## config.mk

```make
export PLATFORM = ihp-sg13g2
export DESIGN_NAME = booth_r4_seq_accumulator
export DESIGN_NICKNAME = d
export VERILOG_FILES = /design/src/rtl/booth_r4_seq_accumulator.sv
export SDC_FILE = /design/constraint.sdc
export NUM_CORES = 1
export LEC_CHECK = 0
export BUFFER_PORTS_ARGS = -buffer_cell sg13g2_buf_2
export CAP_MARGIN = 5
export CORE_UTILIZATION = 67
export DETAILED_ROUTE_END_ITERATION = 8
export PLACE_DENSITY = 0.88
export SETUP_SLACK_MARGIN = 0.4
export SYNTH_ARGS = -nofsm -noshare
export SYNTH_HDL_FRONTEND = slang
export SYNTH_SLANG_ARGS = --single-unit
```

## constraint.sdc

```tcl
create_clock -name clk -period 7.5 [get_ports clk]
set_clock_uncertainty 0.1 [all_clocks]
set_input_delay 0.75 -clock clk [delete_from_list [all_inputs] [get_ports clk]]
set_output_delay 0.75 -clock clk [all_outputs]
set_load 0.02 [all_outputs]
```

## src/rtl/booth_r4_seq_accumulator.sv

```systemverilog
// Sequential radix-4 Booth multiplier: one partial product per RUN cycle, accumulated into a 64-bit result.
// Latency: out_valid T+17 (signed) / T+18 (unsigned) after accept; variable (min T+2) with BOOTH_R4_EARLY_TERM_EN.
// Backpressure: one operation in flight; in_ready only in IDLE, result held in DONE until out_ready.
module booth_r4_seq_accumulator (
  input  logic        clk,
  input  logic        rst,
  input  logic        in_valid,
  output logic        in_ready,
  input  logic [31:0] multiplicand,
  input  logic [31:0] multiplier,
  input  logic        sign,
  output logic [31:0] pp_multiplicand,
  output logic [2:0]  pp_booth,
  output logic        pp_sign,
  input  logic [33:0] pp,
  output logic [63:0] product,
  output logic        out_valid,
  input  logic        out_ready
);

  localparam logic [1:0] S_IDLE = 2'd0;
  localparam logic [1:0] S_RUN  = 2'd1;
  localparam logic [1:0] S_DONE = 2'd2;

  logic [1:0]  state_q, state_d;
  logic [31:0] x_q, x_d;
  // Multiplier pre-extended to 34 bits so the unsigned 17th group sees zeros above bit 31.
  logic [33:0] y_q, y_d;
  logic        sign_q, sign_d;
  logic [4:0]  idx_q, idx_d;
  logic [63:0] acc_q, acc_d;
  logic [63:0] product_q, product_d;

  logic [5:0]  sh;
  logic [2:0]  win;
  logic [4:0]  last_grp;
  logic        early;
  logic        done_now;
  logic [63:0] addend;

`ifdef BOOTH_R4_EARLY_TERM_EN
  logic signed [33:0] rem;
`endif

  // Booth window selection, early-termination test and next-state logic.
  always_comb begin
    state_d   = state_q;
    x_d       = x_q;
    y_d       = y_q;
    sign_d    = sign_q;
    idx_d     = idx_q;
    acc_d     = acc_q;
    product_d = product_q;

    sh       = {idx_q, 1'b0};
    // Window i is {Y[2i+1], Y[2i], Y[2i-1]}; the appended zero supplies Y[-1].
    win      = 3'({y_q, 1'b0} >> sh);
    last_grp = sign_q ? 5'd15 : 5'd16;

`ifdef BOOTH_R4_EARLY_TERM_EN
    // Remaining windows are all 000/111 exactly when Y[33:2i+1] is all zeros or all ones.
    rem   = $signed(y_q) >>> (sh + 6'd1);
    early = (rem == '0) || (&rem);
`else
    early = 1'b0;
`endif
    done_now = (idx_q == last_grp) || early;

    // The generator negates by ones' complement; the missing +1 is injected at the same weight.
    addend = ({{30{pp[33]}}, pp} << sh) + (64'(win[2]) << sh);

    case (state_q)
      S_IDLE: begin
        if (in_valid) begin
          x_d     = multiplicand;
          y_d     = sign ? {{2{multiplier[31]}}, multiplier} : {2'b00, multiplier};
          sign_d  = sign;
          acc_d   = '0;
          idx_d   = '0;
          state_d = S_RUN;
        end
      end
      S_RUN: begin
        acc_d = acc_q + addend;
        idx_d = idx_q + 5'd1;
        if (done_now) begin
          product_d = acc_q + addend;
          state_d   = S_DONE;
        end
      end
      S_DONE: begin
        if (out_ready) begin
          state_d = S_IDLE;
        end
      end
      default: state_d = S_IDLE;
    endcase
  end

  // State and datapath registers; reset aborts any operation in flight.
  always_ff @(posedge clk) begin
    if (rst) begin
      state_q   <= S_IDLE;
      x_q       <= '0;
      y_q       <= '0;
      sign_q    <= 1'b0;
      idx_q     <= '0;
      acc_q     <= '0;
      product_q <= '0;
    end else begin
      state_q   <= state_d;
      x_q       <= x_d;
      y_q       <= y_d;
      sign_q    <= sign_d;
      idx_q     <= idx_d;
      acc_q     <= acc_d;
      product_q <= product_d;
    end
  end

  assign in_ready        = (state_q == S_IDLE);
  assign out_valid       = (state_q == S_DONE);
  assign product         = product_q;
  assign pp_multiplicand = x_q;
  assign pp_sign         = sign_q;
  assign pp_booth        = (state_q == S_RUN) ? win : 3'b000;

endmodule

```

== Word level (Yosys, flattened, before mapping) ==
Cells that the tools add are included.
Word-level totals
  register bits: 202
  output and inout port bits: 102
  word-level logic and storage cells: 36
  bits of input ports: 103
  memory bits (read-only): 0
  memories kept: 0
  memory bits (writable): 0
  latch bits: 0
Operators by class
  shift operators: 3
  divide/modulo/power cells: 0
  bitwise logic cells: 0
  reduce and logical (&&, ||, !) cells: 6
  $add $sub $neg: 3
  multiplexer cells: 11
  $mul: 0
  equal/unequal tests: 6
  order comparisons: 0
Operator list (count)
  $add 64x64->64: 2
  $pmux 64 s2: 1
  $mux 64: 1
  $shl 1x6->64: 1
  $shl 64x6->64: 1
  $shr 35x6->3: 1
  $mux 34: 1
  $mux 5: 2
  $pmux 5 s2: 1
  $mux 2: 3
  $pmux 2 s3: 1
  $reduce_and 2->1: 3
  $add 5x1->5 const B: 1
  $eq 5x5->1: 1
  $ne 2x2->1 const B: 2
  $mux 3: 1
  $reduce_and 3->1: 1
  $eq 2x1->1 const B: 1
  $eq 2x2->1 const B: 1
  $logic_not 2->1: 1
  $ne 2x1->1 const B: 1
  $reduce_bool 2->1: 1

== Longest topological paths before layout ==
Gate-level depths: netlist of the first run.
  depth after elaboration: 5
  gate-level depth with buffers: 30

== Least setup slack after synthesis of the first run ==
OpenSTA, ideal clock, no wires.
  kind: input to register
  start point: input pp[0]
  end point: register acc_q[63]
  cell stages on the path: 26
  data required time: 7.272 ns
  slack: 3.748 ns
  data arrival time: 3.525 ns
  cells stage by stage: buf_8 > buf_4 > mux4_1 > mux2_1 > buf_4 > a221oi_1 > o21ai_1 > buf_2 > nor2b_1 > mux2_1 > a22oi_1 > nor4_2 > and2_1 > a221oi_1 > o21ai_1 > a21oi_2 > o21ai_1 > a22oi_1 > o21ai_1 > buf_2 > nand2_2 > a221oi_1 > a21o_1 > o21ai_1 > xor2_1 > o21ai_1
Between the ends
  cells in the longest elaborated chain, start to end: 4
Ends and longest elaborated chain
  from (decl): RTL line 15  | input logic [33:0] pp,
  $shl 64x6->64: RTL line 70  | addend = ({{30{pp[33]}}, pp} << sh) + (64'(win[2]) << sh);
  $add 64x64->64: RTL line 70
  $add 64x64->64: RTL line 84  | acc_d = acc_q + addend;
  $pmux 64 s2: RTL line 72  | case (state_q)
  to (signal assigned): RTL line 108  | acc_q <= '0;
  to (signal assigned): RTL line 116  | acc_q <= acc_d;
  to (decl): RTL line 31  | logic [63:0] acc_q, acc_d;
No other way between the ends.
A chain may end at the register's enable or synchronous reset.

== Worst setup path in the final report of the first run ==
  start point: register idx_q[0]
  end point: register acc_q[63]
Between the ends
  cells in the longest elaborated chain, start to end: 5
Ends and longest elaborated chain
  from (decl): RTL line 30  | logic [4:0] idx_q, idx_d;
  from (signal assigned): RTL line 115  | idx_q <= idx_d;
  $shr 35x6->3: RTL line 57  | win = 3'({y_q, 1'b0} >> sh);
  $shl 1x6->64: RTL line 70
  $add 64x64->64 (*): RTL line 70
  $add 64x64->64 (*): RTL line 84
  $pmux 64 s2 (*): RTL line 72
Every way passes the cells marked *; elsewhere a longest branch is shown, timed or not.

==> results of run 1 <==
-- layout make-up --
type | instances | share of cell area, %
clock buffers | 34 | 3.87
clock inverters | 1 | 0.0147
inverters | 63 | 0.964
multi-input cells | 1901 | 56.0
flip-flops and latches | 201 | 26.6
tie cells | 201 | 3.93
repair buffers | 391 | 8.65
-- state kept, by name, indices dropped and copies added, names as in the netlist --
signal	count
product	64
pp_sign	1
idx_q	5
pp_multiplicand	32
acc_q	64
y_q	33
state_q	2
-- cells by family (layout without fill, tap and decap cells) --
group                     count (synthesis)  after routing  share of synthesized area [%]
muxes                                   156            156                           11.5
AOI/OAI and AO/OA                       584            584                           17.1
xor gates and xnor gates                181            181                           7.63
other                                     1            201                         0.0211
DFF                                     201            201                           28.6
buffers and inverters                   396            489                           11.1
and+or+nand+nor                         980            980                           24.0
-- worst max-delay path, delay by kind of cell (launching register included) --
family / cells / cell delay (ps)
AOI/OAI and AO/OA: 11 / 1550
buffers and inverters: 4 / 1210
and+or+nand+nor: 6 / 800
xor gates and xnor gates: 3 / 550
muxes: 1 / 320
DFF: 1 / 270
-- power breakdown --
group	switching, uW	internal, uW	total (uW)
sequential	34.9	1510	1550
combinational	360	235	595
clock	327	607	935
total	722	2350	3080
-- metrics by stage --
| stage | power, uW | worst slack [ps] | cell area (sq um) | hold WS (ps) |
|---|---|---|---|---|
| global placement | 2110 | 2990 | 35600 | 186 |
| detailed placement | 2130 | 2730 | 35600 | 191 |
| CTS | 3060 | 2720 | 37100 | 199 |
| global route | 3170 | 2300 | 37100 | 214 |
| finish | 3080 | 2590 | 37100 | 194 |
| floorplan | 2010 | 3750 | 35900 | 171 |
-- per-layer routing --
layer	vias to the layer above	track usage [%]	share of wire (%)
Metal1	9045	-	-
Metal2	8663	37.9	47
Metal3	1246	21.4	40
Metal4	64	2.43	11
Metal5	-	0.262	0.94
-- placed cells by master, fill, tap and decap left out, types with 102 or more instances in the layout --
cell type and instances:
dfrbpq_1 201, o21ai_1 157, xnor2_1 129, buf_1 187
nor2_1 233, nand2_1 342, a22oi_1 102, a21oi_1 232
tiehi 201, buf_2 204
-- final timing paths --
path         depth (start not counted)   startpoint     endpoint
max                                 25     idx_q[0]    acc_q[63]
min                                  2  product[36]  product[36]
max reg2reg                         25     idx_q[0]    acc_q[63]
min reg2reg                          2  product[36]  product[36]
==> impl_metrics.csv, run 1 <==
group,metric,value,unit
critical_path,endpoint_kind,"register",
timing,relSlewSlack,79.5,%
yosys,ys_seq_area_share,28.6,%
critical_path,critical_path_class,"reg -> reg",
routing,metal3WireLength,32.2,mm
timing,hold_violations,0,
floorplanning,taps,0,
floorplanning,ios,205,
yosys,synth_top_cells_by_count,"nand2_1, nor2_1, a21oi_1, buf_1, dfrbpq_1",
global_route,grt_pass1_wl,124,mm
clocking,numCtsBuffers,31,
yosys,netlist_area,34500,sq um
timing,rsz0062_at_grt,"no",
yosys,syn_avg_cell_area,13.8,sq um
routing,drt_first_iter_violations,1735,
min_path,hp-class,"reg -> reg",
critical_path,cp_slowest_stage_delay,370,ps
routing,wl_per_cell,28.8,microns
floorplanning,dieWidth,262,microns
clocking,clock_latency,310,ps
timing,fmax,204,MHz
timing,fin_crit,4910,ps
timing,tightest_slew,513,ps
yosys,synth_area_leaders,"dfrbpq_1, nand2_1, mux4_1, a21oi_1, xnor2_1",
finish,area_growth,7.63,%
yosys,synthCells,2499,
finish,fin_nets,2893,
routing,via_per_inst,6.81,
clocking,clk_pin_slew_worst_paths,30,ps
timing,fanout_violations,0,
global_route,gr-total-overflow,0,
finish,layout.cells.non_filler,2792,
yosys,yosysUniqueCellTypes,44,
yosys,ys_ff_latch,201,
clocking,root_buffer,"buf_8",
finish,finish.utilization,73.5,%
routing,routed_wl,80.4,mm
yosys,yosysMostFrequentCell,"nand2_1",
placement,placedCellCount,2757,
clocking,cts_max_level,2,
global_route,grt_pass1_vias,18100,
global_route,antenna_found_initial,0,
critical_path,crit_path_frequent_cell,"o21ai_1",
clocking,clockBufferDepth,3,
yosys,synth_flop_cell,"dfrbpq_1",
global_route,grt_max_degree,9,
pwr,p_leak,1.04,uW
finish,seq_area,9850,sq um
flow_run,cap_viol_max_count,0,
clocking,cts_resized,0,
floorplanning,placeableCoreArea,50400,sq um
finish,multiInputGateArea,20800,sq um
clocking,cts_tree,"built",
global_route,grtUsageTotal,15.0,%
timing,setup_viol,0,
critical_path,critPathSlowestCell,"buf_1",
critical_path,cp.arrival,4990,ps
placement,dp.final_hpwl,65.9,mm
timing,min_period_over_period,65.5,%
yosys,netlist.area_leader.share,28.6,%
placement,io_buffers,204,
floorplanning,die_height,262,microns
timing,tns,0,ps
floorplanning,num_rows,59,
routing,dr_total_vias,19000,
routing,ant_nets,0,
yosys,synth_top_area_cell,"dfrbpq_1",
status,status,"completed",
critical_path,required,7580,ps
routing,dr.pass1.iters,5,
floorplanning,start_util,68.3,%
clocking,postCtsSetupBuffers,0,
finish,fillerInstances,2360,
pwr,irDropWorstVdd,1.90,mV
finish,n_antenna_cell,0,
clocking,ctsHoldBuffers,0,
routing,wl_metal2,38.2,mm
routing,drcViolationCount,0,
clocking,clock-sinks,201,
routing,metal4WireLength,9.23,mm
timing,final_max_slew_viol_count,0,
critical_path,startpoint_type,"register",
floorplanning,dieArea,68500,sq um
yosys,yosysWarningCount,1,
finish,drive_gt1_share,10.4,%
critical_path,rrSetupSlack,2590,ps
placement,place_congestion,0.616,
critical_path,path_max_fanout,8,
pwr,power.density,83.0,nW/um^2
Power figures use the tool's default switching activity.
==> run 2, diff against run 1 <==
- CORE_UTILIZATION: 67 -> 56
- PLACE_DENSITY: 0.88 -> 0.78
- clock period: 7.5 -> 4.2 ns (I/O delays scaled with it)
==> run 2 against run 1 <==
- worst hold slack got worse by 14 ps
- via count grew 5.0%
- combinational power increased by 98%
- register-to-register slack lost 2200 ps
- final area grew 6.6%
- wire length increased by 7.2%
- power up 82%
- largest cell class unchanged
==> impl_metrics.csv, run 2 (synthesis gave the netlist of run 1 again) <==
group,metric,value,unit
status,status,"completed",
timing,fmax,262,MHz
floorplanning,ios,205,
global_route,gr-total-overflow,0,
routing,drcViolationCount,0,
global_route,grt_pass1_vias,18500,
finish,fillerInstances,3137,
timing,tightest_slew,473,ps
finish,layout_commonest_cell,"nand2_1",
finish,final_cell_mix,"nand2_1, buf_1, buf_2, nor2_1, a21oi_1",
routing,dr_total_vias,20000,
placement,io_buffers,204,
pwr,irDropWorstVdd,4.51,mV
clocking,root_buffer,"buf_8",
critical_path,cp.arrival,3880,ps
routing,wl_per_cell,28.5,microns
floorplanning,num_rows,65,
floorplanning,placeableCoreArea,60900,sq um
finish,area_growth,14.7,%
global_route,grt_max_degree,9,
finish,seq_area,9860,sq um
critical_path,critical_path_class,"reg -> reg",
critical_path,critical-path-top-delay-family,"compound AO/OA/AOI/OAI gates",
min_path,whs_path_depth,2,
timing,fin_crit,3810,ps
clocking,ctsHoldBuffers,0,
placement,dpl_cell_area,36300,sq um
clocking,clk_pin_slew_worst_paths,30,ps
min_path,hp-class,"in -> reg",
clocking,numCtsBuffers,31,
critical_path,path_max_fanout,8,
routing,routed_wl,86.2,mm
floorplanning,start_util,56.6,%
finish,drive_gt1_share,14.4,%
clocking,clockBufferDepth,3,
finish,final_cell_area,39500,sq um
routing,ant_nets,0,
clocking,cts_tree,"built",
floorplanning,die_height,283,microns
timing,relSlewSlack,81.1,%
critical_path,required,4270,ps
timing,rsz0062_at_grt,"yes",
finish,n_antenna_cell,0,
critical_path,rrSetupSlack,390,ps
critical_path,reg2reg_depth,25,
global_route,grt_pass1_wl,127,mm
flow_run,cap_viol_max_count,0,
timing,setup_viol,0,
floorplanning,dieArea,80100,sq um
clocking,clock_latency,310,ps
floorplanning,dieWidth,283,microns
pwr,p_leak,1.56,uW
timing,hold_violations,0,
finish,fin_nets,3119,
critical_path,r2r_end,"acc_q[63]",
critical_path,cp_slowest_stage_delay,250,ps
critical_path,crit_path_frequent_cell,"o21ai_1",
placement,place_congestion,0.587,
global_route,grtUsageTotal,13.2,%
timing,min_period_over_period,90.7,%
placement,dp.final_hpwl,68.7,mm
clocking,clock-sinks,201,
critical_path,r2r_start,"idx_q[0]",
finish,multiInputGateArea,21000,sq um
timing,final_max_slew_viol_count,0,
min_path,hp-start,"rst",
global_route,antenna_found_initial,0,
clocking,cts_max_level,2,
timing,tns,0,ps
critical_path,startpoint_type,"register",
critical_path,endpoint_kind,"register",
min_path,min_to,"pp_multiplicand[10]",
routing,drt_first_iter_violations,2149,
critical_path,critPathSlowestCell,"dfrbpq_2",
critical_path,worst-path-buf-inv,4,
pwr,power.density,142,nW/um^2
routing,dr.pass1.iters,5,
timing,fanout_violations,0,
floorplanning,taps,0,
routing,via_per_inst,6.62,
[run 2: repair_timing]
action	CTS	global route
pin swaps	25	103
hold endpoints to repair	0	0
gates resized for setup	24	111
setup endpoints to repair	12	23
setup buffers	28	127
[run 2: final cells by class]
type                    count  area share, %
multi-input cells        1901           53.1
clock inverters             1         0.0138
repair buffers            617           13.7
clock buffers              34           3.63
tie cells                 201           3.69
flip-flops and latches    201           24.9
inverters                  63          0.909
[run 2: worst max path at each step]
stage | cells after the start | from | end | slack [ps]
finish | 25 | idx_q[0] | acc_q[63] | 390
global route | 25 | idx_q[0] | acc_q[63] | 210
CTS | 25 | idx_q[1] | product[61] | 380
detailed placement | 23 | idx_q[0] | acc_q[63] | 110
global placement | 23 | idx_q[1] | acc_q[63] | 210
floorplan | 26 | pp[0] | acc_q[63] | 780
[run 2: per-layer routing]
| metal | global-route usage, % | vias up | wire length, microns |
|---|---|---|---|
| Metal1 | - | 9497 | - |
| Metal2 | 33.4 | 9109 | 41100 |
| Metal3 | 19.4 | 1329 | 35200 |
| Metal4 | 1.43 | 35 | 9670 |
| Metal5 | 0.116 | - | 272 |
[run 2: power by group]
group	total [uW]	internal, uW	switching (uW)
Clock	1670	1080	583
Sequential	2760	2700	61.9
Combinational	1180	492	684
[run 2: stage by stage]
stage | setup WS, ps | util [%] | hold slack, ps | power [uW] | std cells
2_1_floorplan | 778 | - | 171 | 3590 | 2699
3_3_place_gp | 213 | 59.6 | 184 | 3800 | 2828
3_5_place_dp | 114 | 59.6 | 188 | 3830 | 2828
4_1_cts | 382 | 62.5 | 145 | 5520 | 2891
5_1_grt | 212 | 64.9 | 146 | 5790 | 3018
6_report | 389 | 64.9 | 180 | 5610 | 3018
==> run 3, diff against run 2 <==
- ABC_AREA: not set -> 1
- CORE_UTILIZATION: 56 -> 55
- PLACE_DENSITY: 0.78 -> 0.79
==> run 3 against run 2 <==
- the run now ends with negative setup slack unresolved
- worst hold slack improved by 4.1 ps
- synthesized cell count fell by 8.5%
- die area fell by 15%
- utilization rose by 8.7 points
- area after synthesis fell by 18%
- sequential cell count did not move
- global-route usage rose by 0.82 points
- wire length fell by 4.0%
- critical path type unchanged
- largest power group unchanged
- highest routed layer unchanged
==> impl_metrics.csv, run 3 <==
group,metric,value,unit
status,status,"finished, violations left",
status,violations,"negative setup slack",
timing,min_period_over_period,119,%
clocking,root_buffer,"buf_8",
pwr,p_sw,1580,uW
placement,dp.final_hpwl,53.2,mm
pwr,p_sw_share,26.3,%
yosys,yosysMostFrequentCell,"nand2_1",
yosys,syn_avg_cell_area,12.3,sq um
floorplanning,dieWidth,261,microns
finish,layout.cells.non_filler,3159,
critical_path,startpoint_type,"register",
pwr,clkPwrFrac,27.9,%
critical_path,path_max_fanout,7,
clocking,numCtsBuffers,31,
global_route,antenna_found_initial,0,
timing,setup_viol,78,
clocking,clockBufferDepth,3,
routing,drt_first_iter_violations,2167,
clocking,ctsHoldBuffers,0,
yosys,ys_ff_latch,201,
yosys,synth_area_leaders,"dfrbpq_1, a21oi_1, nand2_1, o21ai_1, inv_1",
pwr,comb_power_share,25.3,%
floorplanning,die_height,261,microns
finish,final_cell_mix,"buf_1, nand2_1, buf_2, inv_1, o21ai_1",
clocking,clock-sinks,201,
pwr,p_leak,1.10,uW
timing,tightest_slew,405,ps
floorplanning,placeableCoreArea,50300,sq um
yosys,synth_flop_cell,"dfrbpq_1",
min_path,hp-class,"in -> reg",
finish,area_growth,31.9,%
routing,drcViolationCount,0,
placement,place_congestion,0.587,
timing,rsz0062_at_grt,"yes",
yosys,synth_top_cells_by_count,"nand2_1, a21oi_1, inv_1, o21ai_1, dfrbpq_1",
pwr,irDropWorstVdd,4.46,mV
timing,final_max_slew_viol_count,0,
routing,dr.pass1.iters,6,
floorplanning,taps,0,
routing,routed_wl,82.7,mm
pwr,power_frac_seq,46.8,%
routing,via_per_inst,6.13,
floorplanning,ios,205,
floorplanning,start_util,55.8,%
timing,fin_crit,5020,ps
global_route,grt_pass1_vias,17200,
global_route,grt_max_degree,9,
timing,setup_ws,-817,ps
critical_path,cp.arrival,5080,ps
timing,fanout_violations,0,
finish,fin_nets,3260,
yosys,synthCells,2287,
timing,fmax,199,MHz
flow_run,cap_viol_max_count,0,
floorplanning,dieArea,68100,sq um
timing,hold_violations,0,
yosys,yosysWarningCount,1,
yosys,yosysUniqueCellTypes,37,
finish,fillerInstances,2286,
critical_path,critical-path-top-delay-family,"buffers and inverters",
yosys,synth_top_area_cell,"dfrbpq_1",
global_route,grtUsageTotal,14.0,%
finish,n_antenna_cell,0,
finish,final_cell_area,37000,sq um
routing,ant_nets,0,
critical_path,endpoint_kind,"register",
critical_path,required,4270,ps
critical_path,critical_path_class,"reg -> reg",
global_route,grt_pass1_wl,114,mm
timing,relSlewSlack,83.8,%
yosys,ys_seq_area_share,35.1,%
clocking,cts_tree,"built",
pwr,power.density,163,nW/um^2
floorplanning,num_rows,59,
placement,dpl_cell_area,31400,sq um
critical_path,worst-path-buf-inv,38,
critical_path,crit_path_frequent_cell,"buf_2",
placement,placedCellCount,2726,
critical_path,critPathSlowestCell,"dfrbpq_2",
clocking,clock_latency,320,ps
pwr,internal-power,4440,uW
yosys,netlist.area_leader.share,35.1,%
finish,drive_gt1_share,19.5,%
yosys,netlist_area,28100,sq um
finish,layout_commonest_cell,"buf_1",
routing,dr_total_vias,19400,
global_route,gr-total-overflow,0,
clocking,cts_max_level,2,
critical_path,cp_slowest_stage_delay,240,ps
routing,wl_per_cell,26.2,microns
placement,io_buffers,204,
clocking,clk_pin_slew_worst_paths,30,ps
## run 3: area by class of cell
| cell class | count | area, sq um | area share (%) |
|---|---|---|---|
| tie | 201 | 1460 | 3.94 |
| clock buffer | 34 | 1430 | 3.87 |
| inverter | 307 | 1740 | 4.71 |
| multi-input combinational | 1656 | 15900 | 42.8 |
| sequential | 201 | 9850 | 26.6 |
| clock inverter | 1 | 5.44 | 0.0147 |
| timing repair buffer | 759 | 6680 | 18.0 |
## run 3: path summary, 6_finish.rpt
kind                                          from  cells past startpoint  slack, ps                 end
worst max-delay path                      idx_q[0]                     49       -820            acc_q[4]
worst min-delay path                           rst                      2        180            acc_q[9]
worst max register to register            idx_q[0]                     49       -820            acc_q[4]
worst min register to register  pp_multiplicand[8]                      2        190  pp_multiplicand[8]
## run 3: what timing repair did
item,in CTS,in global routing
endpoints found under the hold margin,0,0
resized for setup,30,244
setup buffers,318,80
pin swaps,28,69
setup endpoints to repair,50,80
## run 3: per-layer routing
metal	GRT usage, %	wire length (microns)	vias to the layer above
Metal5	0.0454	824	-
Metal4	3.03	14100	146
Metal1	-	-	8962
Metal3	20.3	31400	1665
Metal2	34.5	36300	8594
## run 3: stage by stage
step                      setup TNS, ps  hold WS (ps)  utilization (%)  power (uW)  setup slack, ps
after detailed placement              0           181             62.5        3980             67.7
after global routing             -40880           155             73.6        6230             -798
final                            -27610           184             73.6        6030             -817
after global placement                0           176             62.5        3950              216
after floorplan                       0           166                -        3670              697
after CTS                             0           158             70.2        5760              347
## run 3: power groups by stage
stage	sequential [uW]	clock [uW]	combinational (uW)
2_1_floorplan	2840	0	824
3_3_place_gp	2830	0	1110
3_5_place_dp	2840	0	1140
4_1_cts	2820	1690	1250
5_1_grt	2830	1770	1630
6_report	2820	1680	1530
## run 3: logic make-up (layout without fill, tap and decap cells)
family                 count (synthesis)  in the layout  synth area share (%)
XOR/XNOR                             158            158                  8.17
multiplexers                          11             11                 0.711
other                                  1            201                0.0258
AND/OR/NAND/NOR                      868            868                  25.6
buffers and inverters                429           1101                  10.0
flip-flops                           201            201                  35.1
AO/OA/AOI/OAI                        619            619                  20.5
